### src/rtl/cache_arb_pkg.sv
// cache_arb_pkg: shared types and width defaults for the
// icache/dcache to physical-memory cacheline arbiter.
package cache_arb_pkg;

    localparam int ADDR_W_DEF = 32;
    localparam int LINE_W_DEF = 256;

    typedef enum logic [1:0] {
        IDLE,
        SERVE_I,
        SERVE_D
    } state_t;

    typedef enum logic {
        I,
        D
    } side_t;

endpackage

### src/rtl/cacheline_arbiter_arb_pick.sv
// arb_pick: combinational tie-break between icache and dcache.
// Ports: req_i, req_d, last_grant in; grant (side_t) out.
// ARB_ROUND_ROBIN_EN: on a tie grant the side not in last_grant;
// otherwise the dcache always wins a tie.
module arb_pick
    import cache_arb_pkg::*;
(
    input  logic  req_i,
    input  logic  req_d,
    input  side_t last_grant,
    output side_t grant
);

`ifndef ARB_ROUND_ROBIN_EN
    logic unused_last;
    assign unused_last = (last_grant == D);
`endif

    always_comb begin
        grant = D;
        unique case (1'b1)
            (req_i & ~req_d): grant = I;
            (req_d & ~req_i): grant = D;
            (req_i & req_d): begin
`ifdef ARB_ROUND_ROBIN_EN
                grant = (last_grant == I) ? D : I;
`else
                grant = D;
`endif
            end
            default: grant = D;
        endcase
    end

endmodule

### src/rtl/cacheline_arbiter.sv
// cacheline_arbiter: shares one physical-memory port between
// an icache (fill only) and a dcache (fill and writeback).
// Ports: clk, rst_n (async, active-low);
//   icache: i_pmem_read, i_pmem_address -> i_pmem_rdata, i_pmem_resp
//   dcache: d_pmem_read, d_pmem_write, d_pmem_address, d_pmem_wdata
//           -> d_pmem_rdata, d_pmem_resp
//   memory: pmem_read, pmem_write, pmem_address, pmem_wdata
//           <- pmem_rdata, pmem_resp (one-cycle pulse)
// Macro ARB_ROUND_ROBIN_EN selects round-robin tie-break;
// undefined gives fixed dcache priority.
module cacheline_arbiter
    import cache_arb_pkg::*;
#(
    parameter int ADDR_W = ADDR_W_DEF,
    parameter int LINE_W = LINE_W_DEF
) (
    input  logic              clk,
    input  logic              rst_n,
    input  logic              i_pmem_read,
    input  logic [ADDR_W-1:0] i_pmem_address,
    output logic [LINE_W-1:0] i_pmem_rdata,
    output logic              i_pmem_resp,
    input  logic              d_pmem_read,
    input  logic              d_pmem_write,
    input  logic [ADDR_W-1:0] d_pmem_address,
    input  logic [LINE_W-1:0] d_pmem_wdata,
    output logic [LINE_W-1:0] d_pmem_rdata,
    output logic              d_pmem_resp,
    output logic              pmem_read,
    output logic              pmem_write,
    output logic [ADDR_W-1:0] pmem_address,
    output logic [LINE_W-1:0] pmem_wdata,
    input  logic [LINE_W-1:0] pmem_rdata,
    input  logic              pmem_resp
);

    state_t state;
    state_t state_nx;
    side_t  grant;
    side_t  last_grant;
    logic   req_i;
    logic   req_d;
    logic   start;

    assign req_i = i_pmem_read;
    assign req_d = d_pmem_read | d_pmem_write;
    assign start = (state == IDLE) & (req_i | req_d);

    arb_pick u_pick (
        .req_i      (req_i),
        .req_d      (req_d),
        .last_grant (last_grant),
        .grant      (grant)
    );

    always_comb begin
        state_nx = state;
        unique case (state)
            IDLE: begin
                if (start)
                    state_nx = (grant == I) ? SERVE_I : SERVE_D;
            end
            SERVE_I, SERVE_D: begin
                if (pmem_resp)
                    state_nx = IDLE;
            end
            default: state_nx = IDLE;
        endcase
    end

    // Memory-side outputs are captured at the grant edge and held
    // until the response, whatever the requester does meanwhile.
    always_ff @(posedge clk or negedge rst_n) begin
        if (!rst_n) begin
            state        <= IDLE;
            pmem_read    <= 1'b0;
            pmem_write   <= 1'b0;
            pmem_address <= '0;
            pmem_wdata   <= '0;
        end else begin
            state <= state_nx;
            if (start) begin
                if (grant == I) begin
                    pmem_read    <= 1'b1;
                    pmem_write   <= 1'b0;
                    pmem_address <= i_pmem_address;
                    pmem_wdata   <= '0;
                end else begin
                    // Writeback wins if both d requests are up.
                    pmem_read    <= ~d_pmem_write;
                    pmem_write   <= d_pmem_write;
                    pmem_address <= d_pmem_address;
                    pmem_wdata   <= d_pmem_write ? d_pmem_wdata : '0;
                end
            end else if ((state != IDLE) && pmem_resp) begin
                pmem_read  <= 1'b0;
                pmem_write <= 1'b0;
            end
        end
    end

`ifdef ARB_ROUND_ROBIN_EN
    always_ff @(posedge clk or negedge rst_n) begin
        if (!rst_n)
            last_grant <= I;
        else if (start)
            last_grant <= grant;
    end
`else
    assign last_grant = D;
`endif

    assign i_pmem_resp = (state == SERVE_I) & pmem_resp;
    assign d_pmem_resp = (state == SERVE_D) & pmem_resp;

    // Data is only forwarded for a completing read; a writeback
    // response carries nothing back to the dcache.
    assign i_pmem_rdata = (i_pmem_resp & pmem_read) ? pmem_rdata : '0;
    assign d_pmem_rdata = (d_pmem_resp & pmem_read) ? pmem_rdata : '0;

endmodule

### config.mk
export PLATFORM = asap7
export DESIGN_NAME = cacheline_arbiter
export DESIGN_NICKNAME = d
export VERILOG_FILES = /design/src/rtl/cache_arb_pkg.sv /design/src/rtl/cacheline_arbiter_arb_pick.sv /design/src/rtl/cacheline_arbiter.sv
export SDC_FILE = /design/constraint.sdc
export NUM_CORES = 1
export LEC_CHECK = 0
export ABC_AREA = 1
export BUFFER_PORTS_ARGS = -buffer_cell BUFx2_ASAP7_75t_R
export CAP_MARGIN = 20
export CORE_AREA = 1 1 46.5 46.7
export CORNER = BC
export DETAILED_ROUTE_END_ITERATION = 10
export DIE_AREA = 0 0 47.5 47.7
export PLACE_DENSITY = 0.33
export SYNTH_ARGS = -nofsm -noshare
export SYNTH_HDL_FRONTEND = slang
export SYNTH_HIERARCHICAL = 1
export SYNTH_MINIMUM_KEEP_SIZE = 0
export SYNTH_SLANG_ARGS = --single-unit
### constraint.sdc
# times in ps, capacitances in fF
create_clock -name clk -period 550 [get_ports clk]
set_input_delay 137.5 -clock clk [delete_from_list [all_inputs] [get_ports clk]]
set_output_delay 137.5 -clock clk [all_outputs]
set_load 1 [all_outputs]
== Yosys cells after proc, flatten, opt, wreduce, memory -nomap -nowiden ==
Cells that the tools add are included.
Storage, ports and cells
  bits in registers: 292
  logic and storage cells: 39
Cells by class
  reduce and logical (&&, ||, !) cells: 6
  multiplexer cells: 14
  bitwise gates (word level): 10
  equality and inequality tests: 4
Operator list (count)
  256-bit 2-to-1 mux: 4
  32-bit 2-to-1 mux: 1
  1-bit AND: 6
  2-bit 2-to-1 mux: 3
  1-bit 2-to-1 mux: 5
  2-bit != test (second input constant): 2
  2-bit one-hot mux with 2 select lines: 1
  2-bit nonzero test: 2
  2-bit by 1-bit == test with 1-bit output (second input constant): 1
  2-bit == test (second input constant): 1
  2-bit logical NOT: 1
  1-bit NOT: 2
  1-bit OR: 2
  2-bit AND reduction: 1
  2-bit OR reduction: 1
  1-bit logical AND: 1

== Depth between registers and ports, before layout ==
Gate-level depths: netlist of the first run.
  depth after elaboration: 6
  mapped depth: 12
  mapped depth without buffers: 8

== Hierarchy ==
Netlist of the first run, hierarchy kept.
By module, submodules not included
  cacheline_arbiter: instances 1, sequential area each 110.691 um2, cells each 2811, area an instance 314.578 um2
  arb_pick: instances 1, sequential area each 0.000 um2, cells each 2, area an instance 0.204 um2

== Worst setup path after synthesis of the first run ==
Ideal clock, no wire load.
  kind: input-to-output
  from: in pmem_resp
  to: out i_pmem_rdata[215]
  required time: 412.5 ps
  slack: 183.8 ps
  data arrival time: 228.7 ps
  buffers on the path: 2
  stages on the path: 5
  cell sequence: AND3x1 NAND2x1 BUFx3 BUFx4f NOR2x1
On the way
  word-level cells in the longest chain between the ends: 3
Ends and longest elaborated chain
  start, declared: line cacheline_arbiter.sv:34  | input logic pmem_resp
  1-bit AND: line cacheline_arbiter.sv:113  | assign i_pmem_resp = (state == SERVE_I) & pmem_resp;
  1-bit AND: line cacheline_arbiter.sv:118  | assign i_pmem_rdata = (i_pmem_resp & pmem_read) ? pmem_rdata : '0;
  256-bit 2-to-1 mux: line cacheline_arbiter.sv:118
  end, declared: line cacheline_arbiter.sv:21  | output logic [LINE_W-1:0] i_pmem_rdata,
Every way passes these cells.

== Worst setup path after layout of the first run ==
  from: in pmem_resp
  to: out i_pmem_rdata[149]
Same word-level chain as after synthesis.

==> results.md, run 1 <==
* Post-Route Skew at 6.24 ps
* Slowest cell on crit path: BUFx6f_ASAP7_75t_R
* Internal power component at 2730 µW
* Final weighted congestion in routability-driven placement at 0.649
* Cells resized by post-CTS repair at 0
* H-Tree Level Count at 1
* Count of unresolved DRC violations after routing at 0
* Overall die width at ~48 µm
* Area taken by flip-flops and latches at between 100 and 150 µm²
* Outcome: finished, final reports clean
* Nature of the critical path startpoint: input port
* Dominant cell type by count on the critical path: BUFx2_ASAP7_75t_R
* TritonCTS clock tree: done
* Cell variety after synth at 19
* Total setup buffers inserted after CTS at 0
* Clk slew on worst S/H paths at approximately 20 ps
* HPWL after detailed placement at ~16,000 µm
* NetSw at around 2200 µW
* Total Wirelength at between 15,000 and 20,000 µm
* Unrepaired setup endpoints after global routing: no
* HP Class: flop to flop
* Total number of yosys warnings at 33
* Required arrival time at the worst endpoint at around 410 ps
* Row Count at ~170
* Share of the yosys chip area belonging to registers at a little over a third
* Biggest fanout along the worst timing path at 63
* LEAKAGE at 0.231 µW
* Kind of end point of the critical path: output port
* Number of detailed-route iterations in the first pass at 4
* Clock Tree Root: BUFx16f_ASAP7_75t_R
* Slew at the pin with the worst max-slew slack at around 310 ps
* DRT antenna net count at 0
* Final Hold Vio Count at 0
* Final Instance Count excl. Fillers at 4,799
* Global-route congestion overflow total at 0
* Crit path cell chain: BUFx2 > AND3x1 > NAND2x2 > BUFx6f > NOR2x1 > BUFx2
* Fin util at a little over a fifth
* Cell Area, Synth at 315 µm²
* Mean cell area of the mapped netlist at between 0.1 and 0.15 µm²
* Num ports at between 1,000 and 1,500
* Sw Share at between 40% and 50%
* Number of maximum-capacitance constraint violations at 0
* Die area at about 2300 µm²
* Wire length on M3 at about 8400 µm
* Maximum root-to-sink buffer count at 3
* Placement-stage worst setup slack at about 100 ps
* TritonCTS Buffers at 19
* Inserted Diodes at 0
* Iteration-0 DRC count of the detailed router at roughly 360
* Final setup viols at 0
* Worst slew margin at around 2.0%
* Core region area at 2060 µm²
* Power share of the sequential group at ~28%
* Via count of the routed design at between 20,000 and 30,000
* Fraction of layout instances using a drive strength above 1 at about a third
* IR drop worst, VDD at roughly 3.2 mV
* Area Overhead vs Synth at 40.5%
* Worst-skew pair later-pin latency at 65 ps
* Maximum single-stage delay on the critical path at 33 ps
* Via-to-Cell Ratio at between 6 and 7
* Wire length per cell at 3.85 µm
* Clk network pwr share at around 17%
* Instance count of the mapped netlist at 2,813
* Global-route usage over all layers at under 10%
* Class of the most critical setup path: input port to output port
* Setup Total Neg Slack at 0 ps
* Initial cell density of the core at 15.3%
* Synthesized flop and latch total at around 290
* Combined area of the multi-input logic cells at ~160 µm²
* Share of power burned in combinational logic at 55.2%
* M4 Routed Length at approximately 2200 µm
* Wire length on M2 at about 5500 µm
* Net count, final at just under 5,000
* Period minus WS final at between 400 and 500 ps
* Filler cell count at ~9,900
* Wire length of the first global-routing pass at roughly 24,000 µm
* Pin count of the biggest net entering global routing at roughly 100
* Fin crit share at a little under nine tenths
* Arrival time reported for the critical path endpoint at around 340 ps
* Sinks on Clock Net at around 290
* Vias in the first global route at roughly 28,000
* Maximum clock rate at 2.11 GHz
* Final Slew Violations at 0
* Total of buffers placed on input and output ports at 1,385
* Worst setup slack after layout at ~75 ps
* Post-cts hold buffer count at 0
* Number of placed cells counting well taps at between 4,000 and 5,000
* Height of the die at 47.7 µm
* Power density cells at roughly 11,000 nW/µm²
[power by group through the flow]
stage	Combinational (µW)	Sequential [µW]	Clock [µW]
floorplan	1760	1350	0
global placement	2770	1360	0
detailed placement	2760	1360	0
CTS	2770	1350	867
global route	2880	1360	891
finish	2700	1340	846
[metal layers]
layer	GRT usage (%)	vias to the layer above	share of wire (%)
M1	-	11100	-
M7	0.0976	-	0.12
M3	18.7	2047	46
M4	5.20	889	12
M5	6.71	8	13
M2	15.6	16000	30
M6	0	2	0
[Yosys cell counts]
library cell / n / area share, %
AO21x1_ASAP7_75t_R: 2 / 0.056
NAND2x1_ASAP7_75t_R: 614 / 17
BUFx4f_ASAP7_75t_R: 28 / 1.0
TIEHIx1_ASAP7_75t_R: 1 / 0.014
BUFx6f_ASAP7_75t_R: 11 / 0.51
AND4x1_ASAP7_75t_R: 1 / 0.032
DFFASRHQNx1_ASAP7_75t_R: 292 / 35
NOR2x1_ASAP7_75t_R: 513 / 14
AND3x1_ASAP7_75t_R: 258 / 7.2
OAI21x1_ASAP7_75t_R: 321 / 12
OR3x1_ASAP7_75t_R: 2 / 0.056
NAND3x1_ASAP7_75t_R: 3 / 0.15
NOR3x2_ASAP7_75t_R: 1 / 0.093
AOI21x1_ASAP7_75t_R: 2 / 0.074
NAND2x2_ASAP7_75t_R: 1 / 0.046
INVx1_ASAP7_75t_R: 585 / 8.1
BUFx2_ASAP7_75t_R: 148 / 3.4
BUFx3_ASAP7_75t_R: 29 / 0.81
INVx2_ASAP7_75t_R: 1 / 0.019
[per-stage QoR]
step | cell area (µm²) | total power [µW] | hold slack [ps]
final | 442 | 4890 | 45.2
after global placement | 431 | 4130 | 45.2
after global routing | 442 | 5130 | 46.7
after detailed placement | 432 | 4120 | 45.2
after floorplan | 328 | 3110 | 46.1
after CTS | 442 | 4980 | 45.5
[state kept, by name (all words and copies together), names as in the netlist]
| signal | flops |
|---|---|
| pmem_read | 1 |
| pmem_write | 1 |
| pmem_address | 32 |
| pmem_wdata | 256 |
| state | 2 |
[logic make-up after synthesis]
logic type | Yosys count | synth area share [%]
and+or+nand+nor | 1393 | 38.9
buffers and inverters | 802 | 13.9
DFF | 292 | 35.2
other | 1 | 0.0139
AOI/OAI and AO/OA | 325 | 12.0
[critical path: cells and delay by family]
family | cells | cell delay, ps
buffers and inverters | 3 | 69
and+or+nand+nor | 3 | 63
[path summary, 6_finish.rpt]
path / startpoint / end / slack [ps] / cells past startpoint
worst min-delay path: pmem_wdata[86] / pmem_wdata[86] / 45 / 3
worst min register to register: pmem_wdata[86] / pmem_wdata[86] / 45 / 3
max in group asynchronous: rst_n / pmem_wdata[146] / 356 / 3
min in group asynchronous: rst_n / pmem_wdata[71] / 64 / 1
worst max register to register: state[1] / pmem_wdata[162] / 237 / 5
worst max-delay path: pmem_resp / i_pmem_rdata[149] / 75 / 6
[cell type report]
type                            instances  area share, %
Clock inverter                          4          0.145
Timing Repair Buffer                 1457           24.9
Sequential cell                       292           25.0
Inverter                              586           5.80
Clock buffer                           29           2.16
Tie cell                              292           2.89
Tap cell                              421           2.78
Multi-Input combinational cell       1718           36.3
[placed cells by master, fill, tap and decap left out, types with 2 or more instances in the layout]
cell / n
BUFx8_ASAP7_75t_R: 7
OAI21x1_ASAP7_75t_R: 321
NAND3x1_ASAP7_75t_R: 3
TIEHIx1_ASAP7_75t_R: 292
BUFx3_ASAP7_75t_R: 37
BUFx6f_ASAP7_75t_R: 33
AND3x1_ASAP7_75t_R: 258
BUFx2_ASAP7_75t_R: 1385
INVx3_ASAP7_75t_R: 2
DFFASRHQNx1_ASAP7_75t_R: 292
NOR2x1_ASAP7_75t_R: 513
AO21x1_ASAP7_75t_R: 2
BUFx24_ASAP7_75t_R: 18
INVx1_ASAP7_75t_R: 585
NAND2x1_ASAP7_75t_R: 611
AOI21x1_ASAP7_75t_R: 2
NAND2x2_ASAP7_75t_R: 4
BUFx16f_ASAP7_75t_R: 4
OR3x1_ASAP7_75t_R: 2
Note: power is estimated with default switching activity, not from simulation.
==> inputs of run 2 (changes only) <==
- ABC_AREA: 1 -> default
- CORE_AREA: 1 1 46.5 46.7 -> 1 1 47 47.2
- DIE_AREA: 0 0 47.5 47.7 -> 0 0 48 48.2
- PLACE_DENSITY: 0.33 -> 0.3
==> results.md, run 2 <==
* Cell variety after synth at 26
* Crit path cell chain: BUFx2 > AND4x2 > BUFx6f > BUFx6f > AND2x2 > BUFx2
* Maximum single-stage delay on the critical path at 37 ps
* DRT antenna net count at 0
* Total Wirelength at approximately 17,000 µm
* IR drop worst, VDD at about 3.5 mV
* LEAKAGE at slightly below 0.2 µW
* Synthesized flop and latch total at just under 300
* Post-Route Skew at roughly 6.7 ps
* Outcome: finished, final reports clean
* Final weighted congestion in routability-driven placement at between 0.6 and 0.7
* TritonCTS clock tree: done
* Via-to-Cell Ratio at approximately 6.3
* Clk slew on worst S/H paths at 12 ps
* Share of the yosys chip area belonging to registers at a little under half
* Mean cell area of the mapped netlist at 0.144 µm²
* Overall die width at between 40 and 50 µm
* HP Class: flop to flop
* Iteration-0 DRC count of the detailed router at 244
* Fin crit share at a little over four fifths
* Instance count of the mapped netlist at 1,631
* Total of buffers placed on input and output ports at between 1,000 and 1,500
* Final Hold Vio Count at 0
* TritonCTS Buffers at 20
* Largest cells by area after synthesis: DFFASRHQNx1_ASAP7_75t_R, AND2x2_ASAP7_75t_R, AO22x2_ASAP7_75t_R
* Wire length per cell at about 4.5 µm
* Height of the die at approximately 48 µm
* Core region area at 2110 µm²
* Total number of yosys warnings at 33
* Vias in the first global route at ~21,000
* Most numerous cell types in the synthesized netlist: AND2x2_ASAP7_75t_R, DFFASRHQNx1_ASAP7_75t_R, INVx1_ASAP7_75t_R, AO22x2_ASAP7_75t_R, AO21x1_ASAP7_75t_R
* Maximum root-to-sink buffer count at 3
* Cell taking the most area after synthesis: DFFASRHQNx1_ASAP7_75t_R
* FF-to-FF Start: state[1]
* Area Overhead vs Synth at 53.9%
* Commonest cells after routing, fill and taps aside: BUFx2_ASAP7_75t_R, AND2x2_ASAP7_75t_R, INVx1_ASAP7_75t_R, DFFASRHQNx1_ASAP7_75t_R, TIEHIx1_ASAP7_75t_R
* Inserted Diodes at 0
* Setup slack of the most critical reg-to-reg path at 232 ps
* Nature of the critical path startpoint: input port
* Stages on the worst setup path at 6
* Cells resized by post-CTS repair at 0
* Count of unresolved DRC violations after routing at 0
* Buffering stage count on the worst path with inverters included at 4
* Pin count of the biggest net entering global routing at 97
* Worst slew margin at between 10% and 20%
* Period minus WS final at 466 ps
* Global-route usage over all layers at 8.17%
* HPWL after detailed placement at 14,500 µm
* Cell Area, Synth at about 230 µm²
* Final setup viols at 0
* Critical Path Sink: d_pmem_rdata[9]
* Wire length of the first global-routing pass at about 21,000 µm
* Num ports at 1,386
* R2r worst-path depth at 4
* Global-route congestion overflow total at 0
* Worst-skew pair later-pin latency at between 60 and 70 ps
* Power, Total at ~4500 µW
* Most common cell after layout, fill and taps aside: BUFx2_ASAP7_75t_R
* Net count, final at 3,822
* Final Slew Violations at 0
* Row Count at 170
* Die area at around 2300 µm²
* Number of detailed-route iterations in the first pass at 4
* Biggest fanout along the worst timing path at 60
* Class of the most critical setup path: input port to output port
* Clock Tree Root: BUFx16f_ASAP7_75t_R
* Max FFs per register at about 260
* Leading register cell type out of synthesis: DFFASRHQNx1_ASAP7_75t_R
* Arrival time reported for the critical path endpoint at between 300 and 400 ps
* Power density cells at 12,400 nW/µm²
* Kind of end point of the critical path: output port
* Filler cell count at between 9,000 and 10,000
* Maximum clock rate at 2.14 GHz
* Setup Total Neg Slack at 0 ps
* Total setup buffers inserted after CTS at 0
* Destination of the worst register-to-register timing path: pmem_wdata[136]
* Via count of the routed design at about 23,000
* Launch point of the critical path: pmem_resp
* Fraction of layout instances using a drive strength above 1 at a little over two thirds
* Register with the highest flop count: pmem_wdata
* Sinks on Clock Net at around 290
* Worst path top cell family by delay: buffers and inverters
* Post-cts hold buffer count at 0
* H-Tree Level Count at 1
* Required arrival time at the worst endpoint at between 400 and 500 ps
* Initial cell density of the core at 11.1%
* Unrepaired setup endpoints after global routing: no
* Fraction of synthesis flops using an asynchronous set or reset pin at between 90% and 100%
* Slowest cell on crit path: AND4x2_ASAP7_75t_R
* Number of maximum-capacitance constraint violations at 0
* Slew at the pin with the worst max-slew slack at 283 ps
* Area share of the largest cell type after synthesis at between 40% and 50%
* Largest registers: pmem_wdata: 256 flops, pmem_address: 32 flops, state: 2 flops
* Most repeated cell in the gate-level netlist after synthesis: AND2x2_ASAP7_75t_R
-- run 2: worst reg2reg max path, stage by stage (launching register included) --
cell,delay [ps]
DFFASRHQNx1_ASAP7_75t_R,59
AND2x4_ASAP7_75t_R,32
AND3x4_ASAP7_75t_R,83
BUFx6f_ASAP7_75t_R,94
AO22x2_ASAP7_75t_R,48
-- run 2: logic make-up (layout without fill, tap and decap cells) --
group,count (synthesis),after routing,synth area share (%)
flops,292,292,47.2
other cells,1,292,0.0187
buf+inv,424,1756,11.8
compound gates,357,357,19.9
simple gates,557,557,21.0
-- run 2: metrics by stage --
| stage | instance area, µm² | util [%] | hold WS, ps | instances | setup WS (ps) |
|---|---|---|---|---|---|
| CTS | 361 | 17.1 | 46.2 | 3680 | 83.8 |
| global placement | 350 | 16.6 | 45.0 | 3644 | 87.5 |
| global route | 361 | 17.1 | 46.9 | 3680 | 74.8 |
| floorplan | 247 | - | 43.2 | 1922 | 173 |
| detailed placement | 350 | 16.6 | 45.5 | 3644 | 84.0 |
| finish | 361 | 17.1 | 46.2 | 3680 | 83.5 |
-- run 2: how the worst min path moves through the flow --
stage / from / to / slack [ps] / cells past startpoint
2_1_floorplan: pmem_read / pmem_read / 43 / 1
3_3_place_gp: pmem_read / pmem_read / 45 / 1
3_5_place_dp: pmem_read / pmem_read / 45 / 1
4_1_cts: pmem_read / pmem_read / 46 / 1
5_1_grt: pmem_read / pmem_read / 47 / 1
6_report: pmem_read / pmem_read / 46 / 1
-- run 2: cell type report --
class,instances,area (µm²),area share (%)
timing repair buffer,1426,105,29.2
tap,426,12.4,3.44
clock inverter,10,1.11,0.307
tie,292,12.8,3.54
inverter,294,12.9,3.57
multi-input combinational,914,95.9,26.6
sequential,292,111,30.7
clock buffer,26,9.78,2.71
-- run 2: report_power, final --
| group | internal [µW] | leakage (µW) | switching [µW] |
|---|---|---|---|
| registers | 1300 | 0.0322 | 119 |
| clock network | 546 | 0.0108 | 338 |
| logic | 1070 | 0.153 | 1090 |
| total | 2920 | 0.196 | 1540 |
-- run 2: routing by layer --
layer,wire [µm],track usage [%],up-vias,part of all wire (%)
M7,0,0,-,0
M4,2480,6.44,926,15
M6,1,0,2,0.0060
M1,-,-,8031,-
M2,5160,14.0,12200,31
M5,2450,6.88,14,15
M3,6500,13.9,1926,39
==> inputs of run 3 (changes only) <==
- ABC_AREA: default -> 1
- CORE_AREA: 1 1 47 47.2 -> 1 1 46.5 46.7
- DIE_AREA: 0 0 48 48.2 -> 0 0 47.5 47.7
- PLACE_DENSITY: 0.3 -> 0.33
- clock period: 550 -> 450 ps (I/O delays scaled with it)
==> results.md, run 3 (synthesis gave the netlist of run 1 again) <==
* Via count of the routed design at around 30,000
* Unrepaired setup endpoints after global routing: no
* Final weighted congestion in routability-driven placement at 0.639
* Total setup buffers inserted after CTS at 0
* TritonCTS clock tree: done
* Wire length of the first global-routing pass at approximately 24,000 µm
* Nature of the critical path startpoint: flop
* Vias in the first global route at 28,100
* Height of the die at 47.7 µm
* Fin crit share at around nine tenths
* Wire length per cell at around 3.8 µm
* Total Wirelength at 18,500 µm
* Net count, final at 4,963
* Cells resized by post-CTS repair at 0
* Clk slew on worst S/H paths at 13 ps
* IR drop worst, VDD at 4.72 mV
* Row Count at around 170
* Period minus WS final at slightly above 400 ps
* DRT antenna net count at 0
* Num ports at approximately 1,400
* Arrival time reported for the critical path endpoint at about 300 ps
* Global-route usage over all layers at about a tenth
* Pin count of the biggest net entering global routing at 98
* Clock Tree Root: BUFx16f_ASAP7_75t_R
* Final Slew Violations at 0
* Maximum clock rate at roughly 2.5 GHz
* Number of maximum-capacitance constraint violations at 0
* Worst slew margin at between 20 and 30%
* Maximum root-to-sink buffer count at 3
* Filler cell count at ~10,000
* Post-Route Skew at 5.60 ps
* Number of detailed-route iterations in the first pass at 4
* Slew at the pin with the worst max-slew slack at approximately 240 ps
* Final setup viols at 0
* Iteration-0 DRC count of the detailed router at between 300 and 400
* Power density cells at 13,500 nW/µm²
* Largest registers: pmem_wdata: 256 flops, pmem_address: 32 flops, state: 2 flops
* Final Hold Vio Count at 0
* Total of buffers placed on input and output ports at ~1,400
* Sinks on Clock Net at between 200 and 300
* TritonCTS Buffers at 20
* Post-cts hold buffer count at 0
* Fraction of layout instances using a drive strength above 1 at between 30 and 40%
* Class of the most critical setup path: flop to output port
* Required arrival time at the worst endpoint at roughly 340 ps
* Area Overhead vs Synth at 41.1%
* HPWL after detailed placement at about 16,000 µm
* Setup Total Neg Slack at 0 ps
* Commonest cells after routing, fill and taps aside: BUFx2_ASAP7_75t_R, NAND2x1_ASAP7_75t_R, INVx1_ASAP7_75t_R
* Most common cell after layout, fill and taps aside: BUFx2_ASAP7_75t_R
* Biggest fanout along the worst timing path at 48
* LEAKAGE at 0.234 µW
* Inserted Diodes at 0
* Outcome: finished, final reports clean
* Initial cell density of the core at 15.3%
* Overall die width at 47.5 µm
* Register with the highest flop count: pmem_wdata
* Max FFs per register at between 200 and 300
* Die area at between 2000 and 2500 µm²
* Power, Total at approximately 6000 µW
* Core region area at a little over 2000 µm²
* HP Class: input port to async pin
* Global-route congestion overflow total at 0
* H-Tree Level Count at 1
* Count of unresolved DRC violations after routing at 0
* Worst-skew pair later-pin latency at between 60 and 70 ps
* Via-to-Cell Ratio at approximately 6.2
* Kind of end point of the critical path: output port
run 3: worst paths after layout:
path                            startpoint          endpoint  slack [ps]  depth (start not counted)
max                               state[0]  i_pmem_rdata[70]          42                          6
min                                  rst_n    pmem_wdata[71]          38                          1
max reg2reg                       state[1]   pmem_wdata[217]         162                          6
min reg2reg                pmem_wdata[198]   pmem_wdata[198]          45                          3
max in group asynchronous            rst_n   pmem_wdata[168]         270                          2
min in group clk           pmem_wdata[198]   pmem_wdata[198]          45                          3
run 3: final cells by class:
type	instances	area, µm²	area share, %
multi-input cells	1718	160	36.1
repair buffers	1471	111	25.1
flip-flops and latches	292	111	24.9
inverters	586	25.6	5.78
tie cells	292	12.8	2.88
well taps	421	12.3	2.76
clock buffers	29	9.64	2.17
clock inverters	6	1.34	0.302
run 3: per-stage QoR:
stage	instance area (µm²)	hold WS, ps	utilization, %	cells	worst slack [ps]
4_1_cts	444	26.0	21.5	4815	38.4
6_report	444	38.0	21.5	4815	42.1
5_1_grt	444	32.2	21.5	4815	17.3
2_1_floorplan	328	46.1	-	3104	134
3_5_place_dp	433	45.2	21.0	4780	59.4
3_3_place_gp	433	45.2	21.0	4780	61.8
run 3: worst max-delay path, stage by stage (launching register included):
cell and delay, ps:
DFFASRHQNx1_ASAP7_75t_R 56, INVx1_ASAP7_75t_R 16, AND3x1_ASAP7_75t_R 27, NAND2x2_ASAP7_75t_R 19, BUFx24_ASAP7_75t_R 34, NOR2x1_ASAP7_75t_R 16
BUFx2_ASAP7_75t_R 17
run 3: where the power goes:
group	internal, µW	switching, µW	total [µW]	leakage, µW
clock network	649	424	1070	0.0105
logic	1180	2110	3290	0.192
registers	1510	132	1640	0.0318
total	3340	2660	6000	0.234
run 3: routing by layer:
| metal | part of all wire (%) | wire (µm) | vias to the layer above | track usage [%] |
|---|---|---|---|---|
| M2 | 30 | 5570 | 16000 | 15.7 |
| M1 | - | - | 11100 | - |
| M3 | 45 | 8390 | 2057 | 18.6 |
| M5 | 12 | 2310 | 16 | 6.67 |
| M7 | 0.16 | 30 | - | 0.129 |
| M6 | 0.038 | 7 | 6 | 0.0163 |
| M4 | 12 | 2170 | 881 | 5.23 |
